File: src/rtl/fetch_decode.sv
// fetch_decode: CHIP-8 fetch / register-read / decode stage feeding the execute stage.
// Optional: define ILLEGAL_TRAP_EN to halt in a terminal TRAP state on an undecodable opcode.
module fetch_decode #(
    parameter int ADDR_W        = 12,
    parameter int SETTLE_CYCLES = 2
) (
    input  logic              clk,
    input  logic              rst,
    input  logic              run,
    output logic              mem_r_en,
    output logic [ADDR_W-1:0] mem_r_addr,
    input  logic [15:0]       mem_r_data,
    input  logic [15:0]       pc_rd,
    output logic [15:0]       pc_wr,
    output logic              pc_en,
    output logic [3:0]        rx_addr,
    output logic [3:0]        ry_addr,
    input  logic [7:0]        rx_data,
    input  logic [7:0]        ry_data,
    output logic [5:0]        decode,
    output logic [7:0]        val,
    output logic [3:0]        x,
    output logic [11:0]       addr,
    output logic [7:0]        vx,
    output logic [7:0]        vy,
    input  logic              exec_busy,
    output logic              illegal,
    output logic              trap
);

    localparam int CNT_W = $clog2(SETTLE_CYCLES + 1);

    typedef enum logic [2:0] {
        S_IDLE   = 3'd0,
        S_FETCH  = 3'd1,
        S_LATCH  = 3'd2,
        S_REGRD  = 3'd3,
        S_ISSUE  = 3'd4,
        S_SETTLE = 3'd5
`ifdef ILLEGAL_TRAP_EN
        ,
        S_TRAP   = 3'd6
`endif
    } state_t;

    state_t            state_q, state_d;
    logic [15:0]       ir_q, ir_d;
    logic [CNT_W-1:0]  cnt_q, cnt_d;
    logic [5:0]        decode_q, decode_d;
    logic [7:0]        val_q, val_d;
    logic [3:0]        x_q, x_d;
    logic [11:0]       addr_q, addr_d;
    logic [7:0]        vx_q, vx_d;
    logic [7:0]        vy_q, vy_d;
    logic              illegal_q, illegal_d;
    logic [5:0]        op_code;
`ifdef ILLEGAL_TRAP_EN
    logic              trap_q, trap_d;
`endif

    // Opcode to operation code; 0 marks an undecodable opcode.
    function automatic logic [5:0] decode_op(input logic [15:0] op);
        logic [5:0] d;
        d = 6'd0;
        case (op[15:12])
            4'h0: begin
                if (op == 16'h00E0)      d = 6'd1;
                else if (op == 16'h00EE) d = 6'd2;
            end
            4'h1: d = 6'd3;
            4'h2: d = 6'd4;
            4'h3: d = 6'd5;
            4'h4: d = 6'd6;
            4'h5: if (op[3:0] == 4'h0) d = 6'd7;
            4'h6: d = 6'd8;
            4'h7: d = 6'd9;
            4'h8: begin
                if (op[3] == 1'b0)         d = 6'd10 + {3'b000, op[2:0]};
                else if (op[3:0] == 4'hE)  d = 6'd18;
            end
            4'h9: if (op[3:0] == 4'h0) d = 6'd19;
            4'hA: d = 6'd20;
            4'hB: d = 6'd21;
            4'hC: d = 6'd22;
            4'hD: d = 6'd23;
            4'hE: begin
                if (op[7:0] == 8'h9E)      d = 6'd24;
                else if (op[7:0] == 8'hA1) d = 6'd25;
            end
            4'hF: begin
                case (op[7:0])
                    8'h07:   d = 6'd26;
                    8'h0A:   d = 6'd27;
                    8'h15:   d = 6'd28;
                    8'h18:   d = 6'd29;
                    8'h1E:   d = 6'd30;
                    8'h29:   d = 6'd32;
                    8'h33:   d = 6'd33;
                    8'h55:   d = 6'd34;
                    8'h65:   d = 6'd35;
                    default: d = 6'd0;
                endcase
            end
            default: d = 6'd0;
        endcase
        return d;
    endfunction

    assign op_code = decode_op(ir_q);

    always_comb begin
        state_d   = state_q;
        ir_d      = ir_q;
        cnt_d     = cnt_q;
        decode_d  = 6'd0;
        illegal_d = 1'b0;
        val_d     = val_q;
        x_d       = x_q;
        addr_d    = addr_q;
        vx_d      = vx_q;
        vy_d      = vy_q;
`ifdef ILLEGAL_TRAP_EN
        trap_d    = trap_q;
`endif
        case (state_q)
            S_IDLE: begin
                if (run) state_d = S_FETCH;
            end
            S_FETCH: begin
                state_d = S_LATCH;
            end
            S_LATCH: begin
                ir_d    = mem_r_data;
                state_d = S_REGRD;
            end
            S_REGRD: begin
                // Register data is sampled at the end of REGRD so vx/vy are valid with decode.
                decode_d  = op_code;
                illegal_d = (op_code == 6'd0);
                val_d     = ir_q[7:0];
                x_d       = ir_q[11:8];
                addr_d    = ir_q[11:0];
                vx_d      = rx_data;
                vy_d      = ry_data;
`ifdef ILLEGAL_TRAP_EN
                if (op_code == 6'd0) trap_d = 1'b1;
`endif
                state_d   = S_ISSUE;
            end
            S_ISSUE: begin
                // The ISSUE cycle itself counts as the first settle cycle.
                cnt_d   = CNT_W'(SETTLE_CYCLES - 1);
                state_d = S_SETTLE;
`ifdef ILLEGAL_TRAP_EN
                if (trap_q) state_d = S_TRAP;
`endif
            end
            S_SETTLE: begin
                if (cnt_q > CNT_W'(1)) begin
                    cnt_d = cnt_q - CNT_W'(1);
                end else if (!exec_busy) begin
                    state_d = run ? S_FETCH : S_IDLE;
                end
            end
`ifdef ILLEGAL_TRAP_EN
            S_TRAP: begin
                state_d = S_TRAP;
            end
`endif
            default: begin
                state_d = S_IDLE;
            end
        endcase
    end

    always_ff @(posedge clk) begin
        if (!rst) begin
            state_q   <= S_IDLE;
            ir_q      <= 16'h0000;
            cnt_q     <= '0;
            decode_q  <= 6'd0;
            illegal_q <= 1'b0;
            val_q     <= 8'h00;
            x_q       <= 4'h0;
            addr_q    <= 12'h000;
            vx_q      <= 8'h00;
            vy_q      <= 8'h00;
`ifdef ILLEGAL_TRAP_EN
            trap_q    <= 1'b0;
`endif
        end else begin
            state_q   <= state_d;
            ir_q      <= ir_d;
            cnt_q     <= cnt_d;
            decode_q  <= decode_d;
            illegal_q <= illegal_d;
            val_q     <= val_d;
            x_q       <= x_d;
            addr_q    <= addr_d;
            vx_q      <= vx_d;
            vy_q      <= vy_d;
`ifdef ILLEGAL_TRAP_EN
            trap_q    <= trap_d;
`endif
        end
    end

    // Strobes and addresses are pure functions of the registered state and ir.
    assign mem_r_en   = (state_q == S_FETCH);
    assign mem_r_addr = mem_r_en ? pc_rd[ADDR_W-1:0] : '0;
    assign pc_en      = (state_q == S_LATCH);
    assign pc_wr      = pc_en ? (pc_rd + 16'd1) : 16'h0000;
    assign rx_addr    = (ir_q[15:12] == 4'hB) ? 4'h0 : ir_q[11:8];
    assign ry_addr    = ir_q[7:4];

    assign decode  = decode_q;
    assign illegal = illegal_q;
    assign val     = val_q;
    assign x       = x_q;
    assign addr    = addr_q;
    assign vx      = vx_q;
    assign vy      = vy_q;
`ifdef ILLEGAL_TRAP_EN
    assign trap    = trap_q;
`else
    assign trap    = 1'b0;
`endif

endmodule

File: config.mk
export PLATFORM = ihp-sg13g2
export DESIGN_NAME = fetch_decode
export DESIGN_NICKNAME = d
export VERILOG_FILES = /design/src/rtl/fetch_decode.sv
export SDC_FILE = /design/constraint.sdc
export NUM_CORES = 1
export LEC_CHECK = 0
export BUFFER_PORTS_ARGS = -buffer_cell sg13g2_buf_2
export CORE_MARGIN = 20
export CORE_UTILIZATION = 51
export CTS_CLUSTER_SIZE = 7
export DETAILED_ROUTE_END_ITERATION = 10
export PLACE_DENSITY = 0.88
export SLEW_MARGIN = 20
export SYNTH_ARGS = -nofsm -noshare
export SYNTH_HDL_FRONTEND = slang
export SYNTH_SLANG_ARGS = --single-unit
File: constraint.sdc
create_clock -name clk -period 1.4 [get_ports clk]
set_clock_uncertainty 0.15 [all_clocks]
set_input_delay 0.07 -clock clk [delete_from_list [all_inputs] [get_ports clk]]
set_output_delay 0.07 -clock clk [all_outputs]
set_load 0.02 [all_outputs]
* After elaboration in Yosys (flattened, before gate mapping)
Index checks and enable logic that the tools add are counted.
** Storage, ports and cells
- Flip-flop bits (word level) :: 68
- Output and inout port bits :: 86
- Logic and storage cells :: 80
** Cells by class
- Add/subtract/negate cells :: 3
- Magnitude comparators :: 1
- Eq/ne operators :: 38
- Muxes and demuxes :: 20
- Reduce and logical (&&, ||, !) cells :: 8
** Operators by type and width (number)
- $pmux 6 s16 :: 1
- $pmux 6 s9 :: 1
- $eq 4x4->1 const B :: 9
- $eq 16x8->1 const B :: 2
- $mux 5 :: 5
- $eq 8x5->1 const B :: 3
- $pmux 3 s6 :: 1
- $add 16x1->16 const B :: 1
- $eq 4x3->1 const B :: 4
- $eq 8x6->1 const B :: 2
- $eq 8x7->1 const B :: 2
- $eq 8x8->1 const B :: 2
- $mux 16 :: 1
- $mux 12 :: 1
- $mux 3 :: 4
- $eq 4x2->1 const B :: 2
- $eq 8x3->1 const B :: 1
- $eq 8x4->1 const B :: 1
- $logic_not 4->1 :: 2
- $ne 2x2->1 const B :: 4
- $eq 3x2->1 const B :: 2
- $eq 3x3->1 const B :: 2
- $logic_not 6->1 :: 1
- $mux 2 :: 3
- other kinds (12) :: 13

* Depth between registers and ports, before layout
Gate-level depths: netlist of run 1.
- Depth in word-level cells :: 5
- Gate-level depth with buffers :: 7
- Mapped depth without buffers :: 6

* Worst setup path before layout of run 1
Ideal clock, no wire load.
- Path type :: register -> register
- Start :: register state_q[1]
- End :: register ir_q[10]
- Setup time :: 0.126 ns
- Data arrival time :: 1.025 ns
- Required time :: 1.124 ns
- Setup slack :: 0.098 ns
- Cell stages (with the launch flop) :: 8
- Path through :: dfrbpq_1 nor2b_1 buf_2 nand2_1 inv_1 buf_1 nand2_1 a21oi_1
** On the way
- Cells in the longest elaborated chain, start to end :: 1
** Ends and longest elaborated chain
- start, declared :: RTL line 46 : state_t state_q, state_d;
- start signal, assigned :: RTL line 192 : state_q <= state_d;
- $eq 3x2->1
- net pc_en :: RTL line 15 : output logic pc_en,
- end signal, assigned :: RTL line 193 : ir_q <= ir_d;
- end, declared :: RTL line 47 : logic [15:0] ir_q, ir_d;
The timed path passes the listed nets, and every way through them passes these cells.
A chain may end at the register's enable or synchronous reset.

* Final worst setup path of run 1
- Start :: input port pc_rd[0]
- End :: output port pc_wr[11]
** On the way
- Cells in the longest elaborated chain, start to end :: 2
** Ends and longest elaborated chain
- start, declared :: RTL line 13 : input logic [15:0] pc_rd,
- $add 16x1->16 :: RTL line 212 : assign pc_wr = pc_en ? (pc_rd + 16'd1) : 16'h0000;
- $mux 16 :: RTL line 212
- end, declared :: RTL line 14 : output logic [15:0] pc_wr,
Every way passes these cells.

==> impl_metrics.env, run 1 <==
export IMPL_synth_seq_cells=56
export IMPL_htreeDepth=3
export IMPL_worst_endpoint_required_ns=1.18
export IMPL_setup_total_negative_slack_ns=-0.0134
export IMPL_design_die_area_mm2=0.0220
export IMPL_drv_cap=0
export IMPL_die_extent_in_y_um=148
export IMPL_taps=0
export IMPL_outcome="complete, but fails checks"
export IMPL_diodes=0
export IMPL_yosys_warnings=1
export IMPL_final_period_minus_worst_setup_slack_ns=1.41
export IMPL_syn_instance_count=426
export IMPL_clkSlewWorstSetupHoldPaths_ns=0.05
export IMPL_layout_nets=728
export IMPL_fmax_mhz=708
export IMPL_vias_per_cell=5.72
export IMPL_power_clock_fraction_pct=16.0
export IMPL_reg2regPathDepth=7
export IMPL_layout_common_cells="sg13g2_buf_2, sg13g2_nand2_1, sg13g2_tiehi, sg13g2_a21oi_1, sg13g2_dfrbpq_1"
export IMPL_min_to="cnt_q[1]"
export IMPL_detailed_place_area_mm2=0.00766
export IMPL_grt_setup_unrepaired="true"
export IMPL_reg2reg_setup_slack_ns=0
export IMPL_first_pass_iters=4
export IMPL_share_of_layout_cells_above_drive_strength_1_pct=25.8
export IMPL_layout_cells_most_common="sg13g2_buf_2"
export IMPL_power_leakage_nw=211
export IMPL_core_area_mm2=0.0110
export IMPL_p_switching_mw=0.813
export IMPL_largest_net_degree_at_the_start_of_global_routing=9
export IMPL_drc_viols=0
export IMPL_failed_checks="setup timing"
export IMPL_worst_slew_pin_slew_ns=0.232
export IMPL_worstHoldPathCells=2
export IMPL_timing_setup_critical_path_class="primary input to primary output"
export IMPL_groute_usage_overall_pct=10.1
export IMPL_yosys_cell_types_count=28
export IMPL_r2r_end="illegal"
export IMPL_finalInstanceArea_mm2=0.00861
export IMPL_fillers=480
export IMPL_detail_route_wl_per_cell_um=25.8
export IMPL_p_seq_share_pct=63.4
export IMPL_numCtsBuffers=9
export IMPL_drt_initial_drc_count=318
export IMPL_timing_final_setup_violations=1
export IMPL_starting_density_pct=54.2
export IMPL_seq_total_area_yosys_pct=45.9
export IMPL_rows=27
export IMPL_synth_flop_cell="sg13g2_dfrbpq_1"
export IMPL_clock_latency_ns=0.24
export IMPL_cts_num_sinks=56
export IMPL_slew_headroom_pct=90.7
export IMPL_antenna_found_initial=0
export IMPL_power_switching_fraction_pct=22.5
export IMPL_gp_congestion=0.536
export IMPL_final_min_period_over_clock_period_pct=101
export IMPL_syn_area_per_cell_um2=14.0
export IMPL_critPathLaunchType="primary input"
export IMPL_globalRoute_totalOverflow=0
export IMPL_end_kind="primary output"
export IMPL_ios=138
export IMPL_utilization_pct=78.1
export IMPL_syn_area_mm2=0.00598
export IMPL_routed_via_count=3856
export IMPL_power_frac_comb_pct=20.5
export IMPL_fin_total_pwr_mw=3.62
export IMPL_detailedPlacementHpwl_um=12700
export IMPL_numPortBuffers=136
export IMPL_int_power_mw=2.81
export IMPL_cts_tree="built"
export IMPL_critical_path_reg2reg_startpoint="ir_q[14]"
export IMPL_worst_min_delay_path_startpoint="cnt_q[1]"
export IMPL_hold_path_class="flop to flop"
export IMPL_vdd_ir_drop_max_v=0.0182
export IMPL_worst_ep_arrival_time_ns=1.19
export IMPL_syn2layout_area_growth_pct=44.0
export IMPL_hold_violations=0
export IMPL_timing_max_transition_violations_final=0
export IMPL_final_antenna_net_count=0
export IMPL_cts_path_max_buffers=2
export IMPL_clk_root_buffer_cell="sg13g2_buf_4"
export IMPL_die_w_um=148
export IMPL_layout_setup_ws_ns=-0.0134
export IMPL_fanout_violations=0
export IMPL_p_per_area_mw_per_mm2=420
export IMPL_grt_pass1_wl_um=24800
export IMPL_routed_wirelength_um=17400
export IMPL_crit_path_max_fo=6
export IMPL_first_global_vias=3626
==> power by group through the flow <==
| stage | logic [mW] | registers [mW] | clock network, mW |
|---|---|---|---|
| after floorplan | 0.373 | 2.31 | 0 |
| after CTS | 0.689 | 2.29 | 0.581 |
| final | 0.743 | 2.30 | 0.580 |
| after detailed placement | 0.622 | 2.32 | 0 |
| after global placement | 0.607 | 2.32 | 0 |
| after global routing | 0.798 | 2.30 | 0.632 |
==> worst max-delay path: stages <==
cell and delay [ns]:
sg13g2_buf_8 0.06, sg13g2_nand4_1 0.16, sg13g2_nor4_2 0.21, sg13g2_buf_2 0.13
sg13g2_and2_2 0.12, sg13g2_nand3_1 0.10, sg13g2_xor2_1 0.13, sg13g2_nor2_1 0.09
sg13g2_buf_2 0.12
==> metrics by stage <==
stage,instances,setup slack (ns),hold WS [ns]
final,674,-0.0134,0.145
after global routing,674,-0.0879,0.169
after CTS,669,0.00277,0.146
after detailed placement,622,-0.0723,0.0947
after global placement,622,0.0515,0.0922
after floorplan,481,0.0983,0.00556
==> registers in the layout (all words and copies together), names as in the netlist <==
signal   count
ir_q        16
vx           8
vy           8
val          7
decode       6
x            4
state_q      3
cnt_q        2
addr         1
illegal      1
==> area by class of cell <==
type	count	area [um2]	area share (%)
flip-flops and latches	56	2750	31.9
multi-input cells	308	2860	33.2
inverters	15	81.6	0.948
repair buffers	229	2380	27.6
clock buffers	9	131	1.52
tie cells	57	414	4.80
==> cell usage after synthesis, types with 4 or more instances <==
cell type        number  area [um2]
sg13g2_nor4_1         9        98.0
sg13g2_o21ai_1       10        90.7
sg13g2_nand2_1       73         530
sg13g2_xnor2_1       11         160
sg13g2_nor3_1        18         163
sg13g2_a21oi_1       53         481
sg13g2_nand4_1        8        87.1
sg13g2_inv_1         15        81.6
sg13g2_xor2_1         7         102
sg13g2_nand2b_1      11        99.8
sg13g2_dfrbpq_1      56        2740
sg13g2_buf_1         44         319
sg13g2_nand3_1       31         281
sg13g2_nor2b_1       10        90.7
sg13g2_nor2_1        33         240
sg13g2_and2_1        16         145
sg13g2_and4_1         4        58.1
==> worst max-delay path by stage <==
stage                    start        end  slack, ns  depth (start not counted)
floorplan           state_q[1]   ir_q[10]        0.1                          7
global placement      pc_rd[2]  pc_wr[15]       0.05                          8
detailed placement    pc_rd[1]  pc_wr[15]      -0.07                          8
CTS                   pc_rd[1]  pc_wr[15]      0.003                          8
global route          pc_rd[3]  pc_wr[11]      -0.09                          9
finish                pc_rd[0]  pc_wr[11]      -0.01                          9
==> metal layers <==
metal	track usage (%)	wire, um	vias up
Metal5	0	13	-
Metal4	0.361	1360	2
Metal3	12.2	5630	205
Metal2	30.3	10400	1756
Metal1	-	-	1893
==> timing repair <==
item                                    in CTS  in global routing
hold endpoints to repair                    39                  0
setup buffers                                2                  5
gates resized for setup                      4                 27
pin swaps                                    1                  9
gates cloned                                 0                  0
endpoints found under the setup margin      15                 36
hold buffers                                36                  0
==> cells by family after synthesis <==
kind of cell	synth area share, %
AND/OR/NAND/NOR	32.4
flip-flops	45.9
AO/OA/AOI/OAI	10.3
buffers and inverters	6.86
XOR/XNOR	4.37
other	0.243
No activity file was read; power rests on OpenSTA's default activity.
==> inputs of run 2 (changes only) <==
SETUP_SLACK_MARGIN = 0.1   (was default)
==> impl_metrics.env, run 2 (same netlist as run 1, synthesis figures left out) <==
export IMPL_grt_setup_unrepaired="true"
export IMPL_final_antenna_net_count=0
export IMPL_clkSlewWorstSetupHoldPaths_ns=0.05
export IMPL_finalInstanceArea_mm2=0.00921
export IMPL_share_of_layout_cells_above_drive_strength_1_pct=30.3
export IMPL_wl_metal4_um=3090
export IMPL_crit_path_frequent_cell="sg13g2_buf_1"
export IMPL_grt_busiest_layer="Metal2"
export IMPL_slew_headroom_pct=88.7
export IMPL_first_pass_iters=4
export IMPL_design_die_area_mm2=0.0220
export IMPL_routed_via_count=4522
export IMPL_largest_register_ffs=16
export IMPL_max_stage_delay_ns=0.22
export IMPL_critPathLaunchType="primary input"
export IMPL_vias_per_cell=6.31
export IMPL_detail_route_wl_per_cell_um=29.5
export IMPL_clock_latency_ns=0.24
export IMPL_largest_net_degree_at_the_start_of_global_routing=9
export IMPL_worst_ep_arrival_time_ns=1.27
export IMPL_final_min_period_over_clock_period_pct=106
export IMPL_setup_total_negative_slack_ns=-0.444
export IMPL_wirelength_metal2_um=11300
export IMPL_grtUsagemetal3_pct=11.9
export IMPL_fmax_mhz=671
export IMPL_layout_cells_most_common="sg13g2_buf_2"
export IMPL_grt_use_metal4_pct=0.212
export IMPL_fillers=373
export IMPL_detailroute_wirelength_metal3_um=6770
export IMPL_crit_path_max_fo=3
export IMPL_ios=138
export IMPL_grt_util_metal2_pct=33.2
export IMPL_detailedPlacementHpwl_um=12600
export IMPL_timing_final_setup_violations=8
export IMPL_starting_density_pct=54.2
export IMPL_top_register="ir_q"
export IMPL_cts_tree="built"
export IMPL_cts_path_max_buffers=2
export IMPL_final_period_minus_worst_setup_slack_ns=1.49
export IMPL_cts_num_sinks=56
export IMPL_htreeDepth=3
export IMPL_numCtsBuffers=9
export IMPL_dpl_cell_count=625
export IMPL_end_kind="primary output"
export IMPL_worst_path_dominant_cell_family="buffers and inverters"
export IMPL_failed_checks="setup timing"
export IMPL_first_global_vias=3670
export IMPL_routed_wirelength_um=21200
export IMPL_final_cells=717
export IMPL_outcome="complete, but fails checks"
export IMPL_layout_setup_ws_ns=-0.0903
export IMPL_layout_nets=771
export IMPL_syn2layout_area_growth_pct=54.1
export IMPL_die_w_um=148
export IMPL_timing_setup_critical_path_class="primary input to primary output"
export IMPL_layout_common_cells="sg13g2_buf_2, sg13g2_buf_1, sg13g2_nand2_1, sg13g2_tiehi, sg13g2_a21oi_1"
export IMPL_fin_total_pwr_mw=3.78
export IMPL_crit_chain="buf_16 > nand4_1 > nor4_2 > buf_1 > buf_1 > buf_1 > buf_1 > buf_1 > buf_2 > xnor2_1 > nor2_1 > buf_2"
export IMPL_post_place_ws_ns=-0.00410
export IMPL_groute_usage_overall_pct=10.6
export IMPL_critical_path_slowest_cell="sg13g2_nor4_2"
export IMPL_timing_max_transition_violations_final=0
export IMPL_hold_path_class="flop to flop"
export IMPL_power_leakage_nw=195
export IMPL_drc_viols=0
export IMPL_worst_endpoint_required_ns=1.18
export IMPL_p_per_area_mw_per_mm2=410
export IMPL_taps=0
export IMPL_critical_path_buf_inv_count=8
export IMPL_fanout_violations=0
export IMPL_die_extent_in_y_um=148
export IMPL_drv_cap=0
export IMPL_drt_initial_drc_count=522
export IMPL_worst_slew_pin_slew_ns=0.283
export IMPL_hold_violations=0
export IMPL_vdd_ir_drop_max_v=0.00873
export IMPL_rows=27
export IMPL_antenna_found_initial=0
export IMPL_core_area_mm2=0.0110
export IMPL_grt_pass1_wl_um=26100
export IMPL_clk_root_buffer_cell="sg13g2_buf_4"
export IMPL_diodes=0
export IMPL_numPortBuffers=136
export IMPL_detailed_place_area_mm2=0.00768
export IMPL_gp_congestion=0.539
export IMPL_globalRoute_totalOverflow=0
## run 2: changes by cell type in the layout (fill, tap and decap cells not counted), sizes merged
| cell | delta |
|---|---|
| buf | +44 |
| dlygate4sd3 | -1 |
## run 2: per-stage QoR
stage | util [%] | hold WS, ns
floorplan | - | 0.00556
global placement | 69.7 | 0.0929
detailed placement | 69.7 | 0.0927
CTS | 78.8 | 0.139
global route | 83.6 | 0.168
finish | 83.6 | 0.144
## run 2: metal layers
| metal | vias to the layer above | part of all wire, % |
|---|---|---|
| Metal5 | - | 0.10 |
| Metal4 | 10 | 15 |
| Metal3 | 445 | 32 |
| Metal2 | 2089 | 53 |
| Metal1 | 1978 | - |
## run 2: timing repair
item / in CTS / in global routing
endpoints found under the setup margin: 41 / 54
pin swaps: 13 / 30
setup buffers: 14 / 34
hold buffers: 35 / 0
gates resized for setup: 33 / 51
endpoints found under the hold margin: 38 / 0
## run 2: worst paths after layout
kind / from / slack (ns) / cells past startpoint / end
hold reg to reg: cnt_q[1] / 0.14 / 2 / cnt_q[1]
setup reg to reg: ir_q[1] / 0 / 7 / illegal
hold / removal: cnt_q[1] / 0.14 / 2 / cnt_q[1]
setup / recovery: pc_rd[3] / -0.09 / 12 / pc_wr[8]
## run 2: power breakdown
part	switching (mW)	internal (mW)	total (mW)
sequential	0.0558	2.25	2.31
combinational	0.501	0.379	0.880
clock	0.353	0.238	0.591
## run 2: final cells by class
class / instances / area [um2] / share of cell area, %
clock buffers: 9 / 131 / 1.42
inverters: 15 / 85.3 / 0.926
multi-input cells: 308 / 3030 / 32.9
flip-flops and latches: 56 / 2770 / 30.1
tie cells: 57 / 414 / 4.49
repair buffers: 272 / 2780 / 30.2
## run 2: worst register-to-register path, stage by stage, from the launching register on
cell,delay (ns)
sg13g2_dfrbpq_2,0.25
sg13g2_buf_2,0.13
sg13g2_xnor2_1,0.14
sg13g2_nor4_2,0.07
sg13g2_nor4_2,0.17
sg13g2_nor3_2,0.06
sg13g2_a221oi_1,0.15
sg13g2_and4_1,0.18
